## src/rtl/target_tracker_if.sv

```systemverilog
// Pixel stream in, committed per-frame tracking results out.
interface target_tracker_if;
  logic        DE;
  logic [9:0]  x_pixel;
  logic [9:0]  y_pixel;
  logic        is_target_color;
  logic        obj_valid;
  logic [9:0]  box_x_min;
  logic [9:0]  box_x_max;
  logic [9:0]  box_y_min;
  logic [9:0]  box_y_max;
  logic [9:0]  centre_x;
  logic [9:0]  centre_y;
  logic [10:0] vel_x;
  logic [10:0] vel_y;
  logic [18:0] pix_count;
  logic        frame_done;

  modport master (
    output DE, x_pixel, y_pixel, is_target_color,
    input  obj_valid, box_x_min, box_x_max, box_y_min, box_y_max,
    input  centre_x, centre_y, vel_x, vel_y, pix_count, frame_done
  );

  modport slave (
    input  DE, x_pixel, y_pixel, is_target_color,
    output obj_valid, box_x_min, box_x_max, box_y_min, box_y_max,
    output centre_x, centre_y, vel_x, vel_y, pix_count, frame_done
  );
endinterface

```

## src/rtl/target_tracker.sv

```systemverilog
// Tracks the target-colour object per frame: run-length filtered bounding box,
// pixel count, centre and frame-to-frame velocity, committed at end of frame.
module target_tracker #(
  parameter int unsigned H_ACTIVE   = 640,
  parameter int unsigned V_ACTIVE   = 480,
  parameter int unsigned RUN_LEN    = 4,
  parameter int unsigned MIN_PIXELS = 64
) (
  input  logic             clk_25MHz,
  input  logic             reset,
  target_tracker_if.slave  pix
);
  localparam int unsigned XW  = 10;
  localparam int unsigned VW  = 11;
  localparam int unsigned CW  = 19;
  localparam int unsigned CSW = CW + 1;
  localparam int unsigned RW  = 4;
  localparam logic [RW-1:0] RUN_L   = RW'(RUN_LEN);
  localparam logic [CW-1:0] CNT_MAX = '1;
  localparam logic [XW-1:0] X_LAST  = XW'(H_ACTIVE - 1);
  localparam logic [XW-1:0] Y_LAST  = XW'(V_ACTIVE - 1);

  typedef enum logic [1:0] {SYNC = 2'd0, ACCUM = 2'd1, COMMIT = 2'd2} state_e;

  state_e          state_q, state_d;
  logic [RW-1:0]   run_q, run_d;
  logic [XW-1:0]   xmin_q, xmin_d, xmax_q, xmax_d, ymin_q, ymin_d, ymax_q, ymax_d;
  logic [CW-1:0]   cnt_q, cnt_d;
  logic            prev_valid_q, prev_valid_d;
  logic            obj_valid_q, obj_valid_d;
  logic [XW-1:0]   box_x_min_q, box_x_min_d, box_x_max_q, box_x_max_d;
  logic [XW-1:0]   box_y_min_q, box_y_min_d, box_y_max_q, box_y_max_d;
  logic [XW-1:0]   centre_x_q, centre_x_d, centre_y_q, centre_y_d;
  logic [VW-1:0]   vel_x_q, vel_x_d, vel_y_q, vel_y_d;
  logic [CW-1:0]   pix_count_q, pix_count_d;
  logic            frame_done_q, frame_done_d;

  logic [RW-1:0]   run_base, run_inc;
  logic            active_px, qual, first_px, last_px;
  logic [XW-1:0]   x_lo, cnew_x, cnew_y;
  logic [CSW-1:0]  cnt_sum;
  logic [VW-1:0]   csum_x, csum_y;

  // Per-pixel qualification: a run restarts at column 0 and saturates at RUN_LEN.
  assign run_base  = (pix.x_pixel == '0) ? '0 : run_q;
  assign run_inc   = (run_base >= RUN_L) ? RUN_L : run_base + RW'(1);
  assign active_px = pix.DE && ((state_q == ACCUM) ||
                     ((state_q == SYNC) && (pix.x_pixel == '0) && (pix.y_pixel == '0)));
  assign qual      = active_px && pix.is_target_color && (run_inc == RUN_L);
  assign first_px  = qual && (run_base == RUN_L - RW'(1));
  assign last_px   = pix.DE && (pix.x_pixel == X_LAST) && (pix.y_pixel == Y_LAST);
  assign x_lo      = pix.x_pixel - XW'(RUN_LEN - 1);
  assign cnt_sum   = {1'b0, cnt_q} + (first_px ? CSW'(RUN_LEN) : CSW'(1));
  assign csum_x    = {1'b0, xmin_q} + {1'b0, xmax_q};
  assign csum_y    = {1'b0, ymin_q} + {1'b0, ymax_q};
  assign cnew_x    = XW'(csum_x >> 1);
  assign cnew_y    = XW'(csum_y >> 1);

  // Next-state, accumulation and commit logic.
  always_comb begin
    state_d      = state_q;
    run_d        = run_q;
    xmin_d       = xmin_q;
    xmax_d       = xmax_q;
    ymin_d       = ymin_q;
    ymax_d       = ymax_q;
    cnt_d        = cnt_q;
    prev_valid_d = prev_valid_q;
    obj_valid_d  = obj_valid_q;
    box_x_min_d  = box_x_min_q;
    box_x_max_d  = box_x_max_q;
    box_y_min_d  = box_y_min_q;
    box_y_max_d  = box_y_max_q;
    centre_x_d   = centre_x_q;
    centre_y_d   = centre_y_q;
    vel_x_d      = vel_x_q;
    vel_y_d      = vel_y_q;
    pix_count_d  = pix_count_q;
    frame_done_d = 1'b0;

    if (qual) begin
      if (first_px && (x_lo < xmin_q)) xmin_d = x_lo;
      if (pix.x_pixel > xmax_q)        xmax_d = pix.x_pixel;
      if (pix.y_pixel < ymin_q)        ymin_d = pix.y_pixel;
      if (pix.y_pixel > ymax_q)        ymax_d = pix.y_pixel;
      cnt_d = cnt_sum[CW] ? CNT_MAX : cnt_sum[CW-1:0];
    end

    case (state_q)
      SYNC: begin
        run_d = '0;
        if (active_px) begin
          run_d   = pix.is_target_color ? run_inc : '0;
          state_d = ACCUM;
        end
      end
      ACCUM: begin
        run_d = (pix.DE && pix.is_target_color) ? run_inc : '0;
        if (last_px) state_d = COMMIT;
      end
      COMMIT: begin
        frame_done_d = 1'b1;
        pix_count_d  = cnt_q;
        if (cnt_q >= CW'(MIN_PIXELS)) begin
          obj_valid_d  = 1'b1;
          box_x_min_d  = xmin_q;
          box_x_max_d  = xmax_q;
          box_y_min_d  = ymin_q;
          box_y_max_d  = ymax_q;
          centre_x_d   = cnew_x;
          centre_y_d   = cnew_y;
          // centre_*_q only moves on valid commits, so it is the previous valid centre.
          vel_x_d      = prev_valid_q ? ({1'b0, cnew_x} - {1'b0, centre_x_q}) : '0;
          vel_y_d      = prev_valid_q ? ({1'b0, cnew_y} - {1'b0, centre_y_q}) : '0;
          prev_valid_d = 1'b1;
        end else begin
          obj_valid_d  = 1'b0;
          vel_x_d      = '0;
          vel_y_d      = '0;
          prev_valid_d = 1'b0;
        end
        run_d   = '0;
        xmin_d  = '1;
        xmax_d  = '0;
        ymin_d  = '1;
        ymax_d  = '0;
        cnt_d   = '0;
        state_d = ACCUM;
      end
      default: state_d = SYNC;
    endcase
  end

  // State, accumulator and output registers.
  always_ff @(posedge clk_25MHz or posedge reset) begin
    if (reset) begin
      state_q      <= SYNC;
      run_q        <= '0;
      xmin_q       <= '1;
      xmax_q       <= '0;
      ymin_q       <= '1;
      ymax_q       <= '0;
      cnt_q        <= '0;
      prev_valid_q <= 1'b0;
      obj_valid_q  <= 1'b0;
      box_x_min_q  <= '0;
      box_x_max_q  <= '0;
      box_y_min_q  <= '0;
      box_y_max_q  <= '0;
      centre_x_q   <= '0;
      centre_y_q   <= '0;
      vel_x_q      <= '0;
      vel_y_q      <= '0;
      pix_count_q  <= '0;
      frame_done_q <= 1'b0;
    end else begin
      state_q      <= state_d;
      run_q        <= run_d;
      xmin_q       <= xmin_d;
      xmax_q       <= xmax_d;
      ymin_q       <= ymin_d;
      ymax_q       <= ymax_d;
      cnt_q        <= cnt_d;
      prev_valid_q <= prev_valid_d;
      obj_valid_q  <= obj_valid_d;
      box_x_min_q  <= box_x_min_d;
      box_x_max_q  <= box_x_max_d;
      box_y_min_q  <= box_y_min_d;
      box_y_max_q  <= box_y_max_d;
      centre_x_q   <= centre_x_d;
      centre_y_q   <= centre_y_d;
      vel_x_q      <= vel_x_d;
      vel_y_q      <= vel_y_d;
      pix_count_q  <= pix_count_d;
      frame_done_q <= frame_done_d;
    end
  end

  assign pix.obj_valid  = obj_valid_q;
  assign pix.box_x_min  = box_x_min_q;
  assign pix.box_x_max  = box_x_max_q;
  assign pix.box_y_min  = box_y_min_q;
  assign pix.box_y_max  = box_y_max_q;
  assign pix.centre_x   = centre_x_q;
  assign pix.centre_y   = centre_y_q;
  assign pix.vel_x      = vel_x_q;
  assign pix.vel_y      = vel_y_q;
  assign pix.pix_count  = pix_count_q;
  assign pix.frame_done = frame_done_q;
endmodule
```

## src/flat_wrapper.sv

```systemverilog
// flat-port wrapper written by rule: the top's interface ports become plain ports
module target_tracker_flat 
#(
  parameter int unsigned H_ACTIVE   = 640,
  parameter int unsigned V_ACTIVE   = 480,
  parameter int unsigned RUN_LEN    = 4,
  parameter int unsigned MIN_PIXELS = 64
)
  (clk_25MHz, reset, pix_DE, pix_x_pixel, pix_y_pixel, pix_is_target_color, pix_obj_valid, pix_box_x_min, pix_box_x_max, pix_box_y_min, pix_box_y_max, pix_centre_x, pix_centre_y, pix_vel_x, pix_vel_y, pix_pix_count, pix_frame_done);
  target_tracker_if pix_i ();
  input  logic clk_25MHz;
  input  logic reset;
  input wire logic [$bits(pix_i.DE)-1:0] pix_DE;
  input wire logic [$bits(pix_i.x_pixel)-1:0] pix_x_pixel;
  input wire logic [$bits(pix_i.y_pixel)-1:0] pix_y_pixel;
  input wire logic [$bits(pix_i.is_target_color)-1:0] pix_is_target_color;
  output wire logic [$bits(pix_i.obj_valid)-1:0] pix_obj_valid;
  output wire logic [$bits(pix_i.box_x_min)-1:0] pix_box_x_min;
  output wire logic [$bits(pix_i.box_x_max)-1:0] pix_box_x_max;
  output wire logic [$bits(pix_i.box_y_min)-1:0] pix_box_y_min;
  output wire logic [$bits(pix_i.box_y_max)-1:0] pix_box_y_max;
  output wire logic [$bits(pix_i.centre_x)-1:0] pix_centre_x;
  output wire logic [$bits(pix_i.centre_y)-1:0] pix_centre_y;
  output wire logic [$bits(pix_i.vel_x)-1:0] pix_vel_x;
  output wire logic [$bits(pix_i.vel_y)-1:0] pix_vel_y;
  output wire logic [$bits(pix_i.pix_count)-1:0] pix_pix_count;
  output wire logic [$bits(pix_i.frame_done)-1:0] pix_frame_done;
  assign pix_i.DE = pix_DE;
  assign pix_i.x_pixel = pix_x_pixel;
  assign pix_i.y_pixel = pix_y_pixel;
  assign pix_i.is_target_color = pix_is_target_color;
  assign pix_obj_valid = pix_i.obj_valid;
  assign pix_box_x_min = pix_i.box_x_min;
  assign pix_box_x_max = pix_i.box_x_max;
  assign pix_box_y_min = pix_i.box_y_min;
  assign pix_box_y_max = pix_i.box_y_max;
  assign pix_centre_x = pix_i.centre_x;
  assign pix_centre_y = pix_i.centre_y;
  assign pix_vel_x = pix_i.vel_x;
  assign pix_vel_y = pix_i.vel_y;
  assign pix_pix_count = pix_i.pix_count;
  assign pix_frame_done = pix_i.frame_done;
  target_tracker #(.H_ACTIVE(H_ACTIVE), .V_ACTIVE(V_ACTIVE), .RUN_LEN(RUN_LEN), .MIN_PIXELS(MIN_PIXELS)) u_core (.clk_25MHz(clk_25MHz), .reset(reset), .pix(pix_i));
endmodule
```

## config.mk

```make
export PLATFORM = ihp-sg13g2
export DESIGN_NAME = target_tracker_flat
export DESIGN_NICKNAME = d
export VERILOG_FILES = /design/src/rtl/target_tracker_if.sv /design/src/rtl/target_tracker.sv /design/src/flat_wrapper.sv
export SDC_FILE = /design/constraint.sdc
export NUM_CORES = 1
export LEC_CHECK = 0
export ABC_AREA = 1
export ABC_CLOCK_PERIOD_IN_PS = 9300
export BUFFER_PORTS_ARGS = -buffer_cell sg13g2_buf_2
export CAP_MARGIN = 10
export CORE_MARGIN = 24
export CORE_UTILIZATION = 35
export CTS_CLUSTER_SIZE = 8
export DETAILED_ROUTE_END_ITERATION = 8
export HOLD_SLACK_MARGIN = 0.05
export PLACE_DENSITY_LB_ADDON = 0.05
export RECOVER_POWER = 25
export SLEW_MARGIN = 10
export SYNTH_ARGS = -nofsm -noshare
export SYNTH_HDL_FRONTEND = slang
export SYNTH_SLANG_ARGS = --single-unit
```

## constraint.sdc

```tcl
create_clock -name clk_25MHz -period 9.3 [get_ports clk_25MHz]
set_clock_uncertainty 0.2 [all_clocks]
set_input_delay 2.325 -clock clk_25MHz [delete_from_list [all_inputs] [get_ports clk_25MHz]]
set_output_delay 2.325 -clock clk_25MHz [all_outputs]
set_load 0.01 [all_outputs]
```

==> flow_summary.yaml, run 1 <==
clock_tree:
  cts_buffer_depth: 3
  htreeDepth: 5
  cts-buffers-inserted: 49
  path_clk_slew_ns: 0.03
  ctsHoldBuffers: 0
  clockRootBuffer: "buf_8"
  clkLatencyLatePin_ns: 0.37
  cts_tree: "built"
  postCtsSetupRepairBufs: 0
  cts.repair.resized: 0
  numClockSinks: 167
drt:
  ant_nets: 0
  wl_metal3_mm: 18.1
  avgViaCountPerCell: 5.79
  vias: 7911
  drtIter0Drc: 357
  wl_mm: 36.9
  drt-metal2-wl_mm: 18.6
  dr_wl_metal4_um: 292
  dr.pass1.iters: 4
  drc: 0
  wire_per_inst_um: 27.0
sta:
  finalSetupViolCount: 0
  min_period_over_period_pct: 54.2
  rsz0062_at_grt: "false"
  fanout_violations: 1
  fmax_mhz: 198
  maxSlewViolCount: 0
  worst_slack_ns: 4.26
  finalHoldViolCount: 0
  slew_headroom_pct: 84.0
  setup_tns_ns: 0
  post-route-min-period_ns: 5.04
  max_slew.worst_pin.slew_ns: 0.401
cells_and_area:
  area_growth_syn_to_layout_pct: 17.0
  drive_gt1_share_pct: 14.3
  design_area_um2: 19100
  utilization_pct: 41.9
  antenna_cells: 0
  layout_commonest_cell: "nand2_1"
  layout.cells.non_filler: 1366
  finalNetCount: 1385
  layout_common_cells: "nand2_1, dfrbpq_1, o21ai_1, inv_1, buf_2"
critical_path:
  critPathKind: "input pin to register"
  cp_max_fo: 8
  cp-end-kind: "register"
  cp.depth: 21
  rrSetupSlack_ns: 6.09
  cp-startpoint: "pix_x_pixel[3]"
  crit_chain: "buf_2, inv_2, nand2_1, nor2_1, nand2_2, nor2_2, nor2b_1, nor3_2, nand3_1, o21ai_1, nand4_1, nor3_2, nand4_1, nor3_2, nand2_2, nor2_2, nand2_2, buf_1, nand2_1, nand2_1, o21ai_1"
  crit_path_end: "u_core.cnt_q[6]$_DFFE_PP0P_"
  r2r_cells: 20
  rr_startpoint: "u_core.state_q[0]$_DFFE_PP0P_"
  cp.required_ns: 9.34
  worst_path_dominant_cell_family: "simple AND/OR/NAND/NOR gates"
  crit_buf_inv: 3
  crit_path_top_delay_cell: "nand4_1"
  arrival_ns: 5.08
  r2r-end: "u_core.cnt_q[6]$_DFFE_PP0P_"
  start_kind: "input pin"
  slowest_delay_ns: 0.30
global_route:
  grt_overflow: 0
  grt_max_degree: 17
  grt_use_total_pct: 7.10
  antenna_found_initial: 0
  grt_pass1_wl_mm: 57.0
  grt_pass1_vias: 8373
yosys:
  synth_cells: 1158
  yosysSeqAreaShare_pct: 50.1
  syn_nets: 1182
  ys_warn_count: 1
  synth_compound_area_share_pct: 13.2
  muxShareOfSynthArea_pct: 0.111
  synth_comb_area_leader: "simple AND/OR/NAND/NOR gates"
  ys_ff_latch: 167
  syn_avg_cell_area_um2: 14.1
  synth-simple-area-share_pct: 25.2
  yosysUniqueCellTypes: 29
  synth-xor-area-share_pct: 3.73
  syn_area_um2: 16300
placed_design:
  pre_cts_ws_ns: 3.91
  gp_congestion: 0.517
  io_buffers: 126
  dp.cells: 1310
  placed_area_um2: 17600
  dp_hpwl_mm: 29.6
floorplanning:
  io_pins: 127
  core_um2: 45600
  start_util_pct: 35.8
  nWellTaps: 0
  dieHeight_um: 264
  fp-row-count: 56
  dieArea_um2: 69700
  die_width_um: 264
outcome:
  outcome: "complete, but fails checks"
  violations: "max-fanout violations"
run:
  cap_viol_max_count: 0
pwr:
  p_leak_nw: 1740
  ir_worst_vdd_uv: 5700
  p_per_area_nw_per_um2: 127
worst_hold_path:
  worstHoldPathCells: 2
  hold_path.class: "register to register"
cells in the mapped netlist:
cell type / count / area, um^2
nor4_1: 5 / 54.4
nor3_1: 5 / 45.4
nor2b_2: 1 / 12.7
a22oi_1: 15 / 163
nor2b_1: 8 / 72.6
buf_4: 7 / 102
dfrbpq_1: 167 / 8180
inv_1: 143 / 778
and2_1: 6 / 54.4
a221oi_1: 2 / 29.0
buf_2: 2 / 18.1
mux2_1: 1 / 18.1
inv_2: 6 / 43.5
buf_8: 3 / 70.8
buf_1: 33 / 240
o21ai_1: 163 / 1480
nand2_2: 6 / 65.3
nor3_2: 3 / 49.0
xnor2_1: 38 / 552
nand3b_1: 7 / 88.9
a21oi_1: 52 / 472
nand4_1: 11 / 120
xor2_1: 4 / 58.1
nand2_1: 279 / 2020
a21o_1: 1 / 12.7
nor2_2: 4 / 43.5
nand2b_1: 19 / 172
nand3_1: 52 / 472
nor2_1: 115 / 835
stage by stage:
stage	hold WS [ns]	total power [mW]
after floorplan	0.0679	1.53
after global routing	0.0994	2.55
after global placement	0.0788	1.66
final	0.0861	2.42
after detailed placement	0.0827	1.67
after CTS	0.0917	2.43
tightest hold or removal path: stages (launching register included):
cell and delay (ns):
dfrbpq_1 0.17, nand2_1 0.04, o21ai_1 0.04
how the worst min path moves through the flow:
stage / slack [ns] / endpoint / from
floorplan: 0.07 / u_core.ymax_q[0]$_DFFE_PP0P_ / u_core.ymax_q[0]$_DFFE_PP0P_
global placement: 0.08 / u_core.pix.box_y_max[9]$_DFFE_PP0P_ / u_core.pix.box_y_max[9]$_DFFE_PP0P_
detailed placement: 0.08 / u_core.pix.box_y_max[9]$_DFFE_PP0P_ / u_core.pix.box_y_max[9]$_DFFE_PP0P_
CTS: 0.09 / u_core.pix.vel_x[3]$_DFFE_PP0P_ / u_core.pix.vel_x[3]$_DFFE_PP0P_
global route: 0.1 / u_core.pix.box_x_max[1]$_DFFE_PP0P_ / u_core.pix.box_x_max[1]$_DFFE_PP0P_
finish: 0.09 / u_core.pix.vel_x[3]$_DFFE_PP0P_ / u_core.pix.vel_x[3]$_DFFE_PP0P_
flip-flops by register name (all words and copies together) (netlist names):
signal                 count
u_core.pix.centre_x       10
u_core.run_q               3
u_core.pix.pix_count      19
u_core.pix.box_x_max      10
u_core.pix.box_y_min      10
u_core.cnt_q              19
u_core.prev_valid_q        1
u_core.ymin_q             10
u_core.pix.box_x_min      10
u_core.pix.box_y_max      10
u_core.pix.centre_y       10
u_core.pix.vel_y          11
u_core.pix.vel_x          11
u_core.pix.frame_done      1
u_core.xmax_q             10
u_core.ymax_q             10
u_core.state_q             2
u_core.xmin_q             10
per-layer routing:
metal	vias to the layer above	part of all wire (%)	global-route usage [%]
Metal2	3602	50	16.2
Metal5	-	0	0
Metal3	56	49	12.5
Metal1	4253	-	-
Metal4	0	0.79	0.0125
cells by family (layout without fill, tap and decap cells):
logic type | Yosys count | count (layout)
compound gates | 233 | 233
xor+xnor | 42 | 42
buf+inv | 194 | 402
flops | 167 | 167
mux | 1 | 1
simple gates | 521 | 521
power by group:
group	internal [mW]	switching, mW
Combinational	0.186	0.344
Clock	0.512	0.246
Sequential	1.07	0.0570
Total	1.77	0.647
area by class of cell:
type / count / area [um^2]
Sequential cell: 167 / 8180
Clock buffer: 49 / 1500
Inverter: 149 / 822
Timing Repair Buffer: 197 / 1660
Fill cell: 2921 / 26500
Multi-Input combinational cell: 797 / 6890
Clock inverter: 7 / 38.1
No activity file was read; power rests on OpenSTA's default activity.
==> run 2, diff against run 1 <==
Settings changed: ABC_CLOCK_PERIOD_IN_PS 9300 to 4800.
Clock period 9.3 ns to 4.8 ns, I/O delays scaled along.
==> flow_summary.yaml, run 2 (synthesis gave the netlist of run 1 again) <==
sta:
  finalHoldViolCount: 0
  fanout_violations: 1
  finalSetupViolCount: 0
  fmax_mhz: 247
  maxSlewViolCount: 0
  slew_headroom_pct: 82.4
  rsz0062_at_grt: "false"
  setup_tns_ns: 0
  min_period_over_period_pct: 84.2
  max_slew.worst_pin.slew_ns: 0.441
  post-route-min-period_ns: 4.04
critical_path:
  crit_path_top_delay_cell: "nand4_1"
  r2r_cells: 20
  cp.depth: 21
  cp_max_fo: 8
  cp.required_ns: 4.84
  crit_buf_inv: 2
  cp-end-kind: "register"
  arrival_ns: 4.08
  slowest_delay_ns: 0.29
  crit_chain: "buf_2, nor2_1, nand2_2, nor2b_2, nand2_1, nor2_2, nor2b_1, nor3_1, nand3_1, o21ai_1, nand4_1, nor3_2, nand4_1, nor3_2, nand2_2, nor2_2, nand2_2, buf_1, nand2_1, nand2_1, o21ai_1"
  critPathKind: "input pin to register"
  start_kind: "input pin"
  worst_path_dominant_cell_family: "simple AND/OR/NAND/NOR gates"
drt:
  drtIter0Drc: 425
  wire_per_inst_um: 27.0
  wl_mm: 37.0
  drc: 0
  vias: 8003
  ant_nets: 0
  avgViaCountPerCell: 5.85
  dr.pass1.iters: 4
global_route:
  grt_pass1_vias: 8345
  grt_pass1_wl_mm: 56.9
  grt_overflow: 0
  antenna_found_initial: 0
  grt_use_total_pct: 7.11
  grt_max_degree: 17
cells_and_area:
  utilization_pct: 41.9
  drive_gt1_share_pct: 14.0
  area_growth_syn_to_layout_pct: 17.0
  regArea_um2: 8180
  finalNetCount: 1387
  layout_commonest_cell: "nand2_1"
  n_fill_cell: 2913
  layout_common_cells: "nand2_1, dfrbpq_1, o21ai_1, inv_1, buf_2"
  multi_input_area_um2: 6880
  antenna_cells: 0
clock_tree:
  postCtsSetupRepairBufs: 0
  cts.repair.resized: 0
  cts-buffers-inserted: 49
  cts_buffer_depth: 3
  path_clk_slew_ns: 0.03
  numClockSinks: 167
  cts_tree: "built"
  htreeDepth: 5
  clkLatencyLatePin_ns: 0.37
  ctsHoldBuffers: 0
  clockRootBuffer: "buf_8"
pwr:
  switchingPower_mw: 1.24
  ir_worst_vdd_uv: 7220
  seq_power_share_pct: 46.8
  p_leak_nw: 1740
  combPwrFrac_pct: 21.7
  p_per_area_nw_per_um2: 245
  switching_share_pct: 26.6
  p_int_mw: 3.43
  p_clk_share_pct: 31.5
placed_design:
  io_buffers: 126
  dp_hpwl_mm: 29.5
  gp_congestion: 0.520
worst_hold_path:
  worstHoldPathCells: 2
  hold_path.class: "register to register"
floorplanning:
  die_width_um: 264
  fp-row-count: 56
  dieHeight_um: 264
  io_pins: 127
  core_um2: 45600
  start_util_pct: 35.8
  nWellTaps: 0
  dieArea_um2: 69700
run:
  cap_viol_max_count: 0
outcome:
  outcome: "complete, but fails checks"
  violations: "max-fanout violations"
run 2: cell count changes in the layout (fill, tap and decap cells not counted):
cell / previous run / this run
buf_1: 71 / 74
buf_2: 126 / 125
nand2_1: 279 / 280
nand2_2: 6 / 5
nor3_1: 5 / 6
nor3_2: 3 / 2
run 2: layer usage:
| layer | up-vias | wire, um | GRT usage, % |
|---|---|---|---|
| Metal1 | 4260 | - | - |
| Metal3 | 88 | 17900 | 12.4 |
| Metal2 | 3650 | 18700 | 16.4 |
| Metal4 | 5 | 398 | 0.0436 |
| Metal5 | - | 26 | 0 |
run 2: layout make-up:
cell class | instances | area share, %
Sequential cell | 167 | 42.8
Multi-Input combinational cell | 797 | 36.0
Timing Repair Buffer | 199 | 8.75
Clock buffer | 49 | 7.88
Clock inverter | 7 | 0.200
Inverter | 149 | 4.30
run 2: worst reg2reg max path, stage by stage, from the launching register on:
cell and delay [ns]:
dfrbpq_1 0.24, nor2_2 0.11, nand2_1 0.07, nor2_1 0.07
nand2_1 0.11, nor2_2 0.07, nor2b_1 0.04, nor3_1 0.15
nand3_1 0.24, o21ai_1 0.14, nand4_1 0.29, nor3_2 0.21
nand4_1 0.29, nor3_2 0.25, nand2_2 0.13, nor2_2 0.13
nand2_2 0.15, buf_1 0.18, nand2_1 0.06, nand2_1 0.05
o21ai_1 0.05
run 2: through the flow:
| stage | power, mW | std cells | hold WS (ns) | worst slack (ns) | area [um^2] |
|---|---|---|---|---|---|
| floorplan | 2.97 | 1158 | 0.0679 | 0.352 | 16300 |
| global placement | 3.23 | 1312 | 0.0792 | 0.630 | 17600 |
| detailed placement | 3.23 | 1312 | 0.0807 | 0.493 | 17600 |
| CTS | 4.71 | 1368 | 0.0885 | 0.895 | 19100 |
| global route | 4.95 | 1368 | 0.100 | 0.401 | 19100 |
| finish | 4.67 | 1368 | 0.0854 | 0.759 | 19100 |
run 2: power groups by stage:
| stage | Clock [mW] | Combinational, mW | Sequential [mW] |
|---|---|---|---|
| after floorplan | 0 | 0.798 | 2.17 |
| final | 1.47 | 1.02 | 2.19 |
| after CTS | 1.49 | 1.03 | 2.19 |
| after global placement | 0 | 1.02 | 2.21 |
| after global routing | 1.56 | 1.18 | 2.20 |
| after detailed placement | 0 | 1.03 | 2.21 |
run 2: final timing paths:
check | slack [ns] | to | start
hold / removal | 0.09 | u_core.pix.vel_y[7]$_DFFE_PP0P_ | u_core.pix.vel_y[7]$_DFFE_PP0P_
hold reg to reg | 0.09 | u_core.pix.vel_y[7]$_DFFE_PP0P_ | u_core.pix.vel_y[7]$_DFFE_PP0P_
max in group asynchronous | 2.39 | u_core.pix.box_x_min[3]$_DFFE_PP0P_ | reset
setup / recovery | 0.76 | u_core.cnt_q[6]$_DFFE_PP0P_ | pix_x_pixel[1]
setup reg to reg | 1.45 | u_core.cnt_q[6]$_DFFE_PP0P_ | u_core.state_q[0]$_DFFE_PP0P_
min in group asynchronous | 1.02 | u_core.pix.pix_count[16]$_DFFE_PP0P_ | reset
==> run 3, diff against run 2 <==
Settings changed: ABC_AREA 1 to 0, ABC_CLOCK_PERIOD_IN_PS 4800 to 4200.
Clock period 4.8 ns to 4.2 ns, I/O delays scaled along.
==> flow_summary.yaml, run 3 <==
outcome:
  outcome: "complete, but fails checks"
  violations: "max-fanout violations"
sta:
  min_period_over_period_pct: 76.6
  worst_slack_ns: 0.981
  post-route-min-period_ns: 3.22
  finalHoldViolCount: 0
  finalSetupViolCount: 0
  fmax_mhz: 311
  slew_headroom_pct: 77.5
  setup_tns_ns: 0
  maxSlewViolCount: 0
  fanout_violations: 1
  max_slew.worst_pin.slew_ns: 0.563
  rsz0062_at_grt: "false"
  hold_ws_ns: 0.0782
cells_and_area:
  area_growth_syn_to_layout_pct: 12.7
  layout.cells.non_filler: 1363
  layout_common_cells: "o21ai_1, dfrbpq_1, nand2_1, buf_2, buf_1"
  utilization_pct: 40.3
  drive_gt1_share_pct: 13.6
  antenna_cells: 0
  finalNetCount: 1382
  design_area_um2: 20400
global_route:
  grt_pass1_wl_mm: 62.4
  grt_overflow: 0
  grt_max_degree: 17
  antenna_found_initial: 0
  grt_use_total_pct: 7.07
  grt_pass1_vias: 9042
floorplanning:
  fp-row-count: 59
  die_width_um: 276
  dieArea_um2: 76000
  nWellTaps: 0
  start_util_pct: 35.8
  io_pins: 127
  dieHeight_um: 276
  core_um2: 50700
drt:
  vias: 8497
  dr_wl_metal4_um: 486
  ant_nets: 0
  wl_mm: 41.1
  dr.pass1.iters: 4
  drc: 0
  drt-metal2-wl_mm: 19.5
  wire_per_inst_um: 30.1
  avgViaCountPerCell: 6.23
  drtIter0Drc: 412
  wl_metal3_mm: 21.1
placed_design:
  gp_congestion: 0.521
  placed_area_um2: 18900
  io_buffers: 126
  pre_cts_ws_ns: 0.617
  dp_hpwl_mm: 32.5
  dp.cells: 1307
clock_tree:
  clkLatencyLatePin_ns: 0.37
  cts_tree: "built"
  cts.repair.resized: 0
  cts_buffer_depth: 3
  cts-buffers-inserted: 49
  postCtsSetupRepairBufs: 0
  path_clk_slew_ns: 0.03
  clockRootBuffer: "buf_8"
  ctsHoldBuffers: 0
  numClockSinks: 167
  htreeDepth: 5
pwr:
  power_mw: 4.11
  switching_share_pct: 17.9
  ir_worst_vdd_uv: 3230
  seq_power_share_pct: 52.9
  combPwrFrac_pct: 6.0
  p_per_area_nw_per_um2: 201
  p_clk_share_pct: 41.1
  switchingPower_mw: 0.737
  p_int_mw: 3.37
  p_leak_nw: 1990
critical_path:
  cp-startpoint: "pix_x_pixel[1]"
  rr_startpoint: "u_core.ymax_q[1]$_DFFE_PP0P_"
  crit_buf_inv: 2
  critPathKind: "input pin to register"
  arrival_ns: 3.26
  crit_path_top_delay_cell: "nor3_1"
  cp_max_fo: 8
  slowest_delay_ns: 0.41
  cp.required_ns: 4.24
  cp-end-kind: "register"
  start_kind: "input pin"
  worst_path_dominant_cell_family: "simple AND/OR/NAND/NOR gates"
  crit_top_cell: "a21oi_1"
  crit_chain: "buf_2, a21o_1, nor4_1, and2_1, xnor2_1, o21ai_1, or2_1, a221oi_1, a21o_1, a21oi_1, nor3_1, buf_1, a21oi_1, a21oi_1"
worst_hold_path:
  hold_start: "u_core.pix.vel_x[5]$_DFFE_PP0P_"
  hold_path.class: "register to register"
yosys:
  syn_avg_cell_area_um2: 15.0
  synth_commonest_cells: "dfrbpq_1, o21ai_1, nand2_1"
  yosysSeqAreaShare_pct: 45.1
  ys_warn_count: 1
  yosysTopAreaCell: "dfrbpq_1"
  synth-simple-area-share_pct: 21.6
  synth_cells: 1210
  synth_compound_area_share_pct: 15.9
  synth-xor-area-share_pct: 5.20
  yosysUniqueCellTypes: 38
  synth_comb_area_leader: "simple AND/OR/NAND/NOR gates"
  muxShareOfSynthArea_pct: 4.31
  syn_area_um2: 18100
  synth_top_cell_area_share_pct: 45.1
  syn_nets: 1234
  synth_ff_type: "dfrbpq_1"
  ys_ff_latch: 167
  synth.area.top_cells: "dfrbpq_1, o21ai_1, nand2_1"
run:
  cap_viol_max_count: 0
run 3: path summary, 6_finish.rpt:
kind                                                   endpoint  slack (ns)  cells past startpoint
worst max register to register  u_core.pix.vel_y[9]$_DFFE_PP0P_        1.17                     11
worst max-delay path               u_core.xmin_q[2]$_DFFE_PP1P_        0.98                     14
worst min-delay path            u_core.pix.vel_x[5]$_DFFE_PP0P_        0.08                      2
min in group asynchronous          u_core.ymin_q[3]$_DFFE_PP1P_        0.89                      2
max in group asynchronous          u_core.cnt_q[18]$_DFFE_PP0P_        1.95                      6
worst min register to register  u_core.pix.vel_x[5]$_DFFE_PP0P_        0.08                      2
run 3: power by group through the flow:
| stage | Sequential (mW) | Clock [mW] | Combinational [mW] |
|---|---|---|---|
| 6_report | 2.17 | 1.69 | 0.246 |
| 5_1_grt | 2.18 | 1.80 | 0.277 |
| 2_1_floorplan | 2.18 | 0 | 0.210 |
| 3_5_place_dp | 2.19 | 0 | 0.247 |
| 3_3_place_gp | 2.19 | 0 | 0.246 |
| 4_1_cts | 2.18 | 1.72 | 0.247 |
run 3: layout make-up:
| type | instances | area [um^2] |
|---|---|---|
| flip-flops and latches | 167 | 8180 |
| clock inverters | 7 | 38.1 |
| fillers | 3240 | 30300 |
| clock buffers | 49 | 1500 |
| inverters | 68 | 370 |
| multi-input cells | 852 | 8530 |
| repair buffers | 220 | 1830 |
run 3: per-layer routing:
layer | share of wire, % | track usage [%] | vias to the layer above
Metal5 | 0 | 0 | -
Metal4 | 1.2 | 0 | 0
Metal3 | 51 | 13.3 | 76
Metal2 | 47 | 15.0 | 3898
Metal1 | - | - | 4523
run 3: cell families after synthesis:
logic type	Yosys count
flip-flops	167
buffers and inverters	191
multiplexers	43
XOR/XNOR	65
AO/OA/AOI/OAI	291
AND/OR/NAND/NOR	453
run 3: worst register-to-register path, stage delays in order (launching register included):
cell	delay, ns
dfrbpq_1	0.26
nand2b_1	0.18
a221oi_1	0.49
o21ai_1	0.25
xnor2_1	0.26
a221oi_1	0.15
nor3_1	0.19
a21oi_1	0.16
o21ai_1	0.31
a21oi_1	0.18
and2_1	0.11
or4_1	0.19
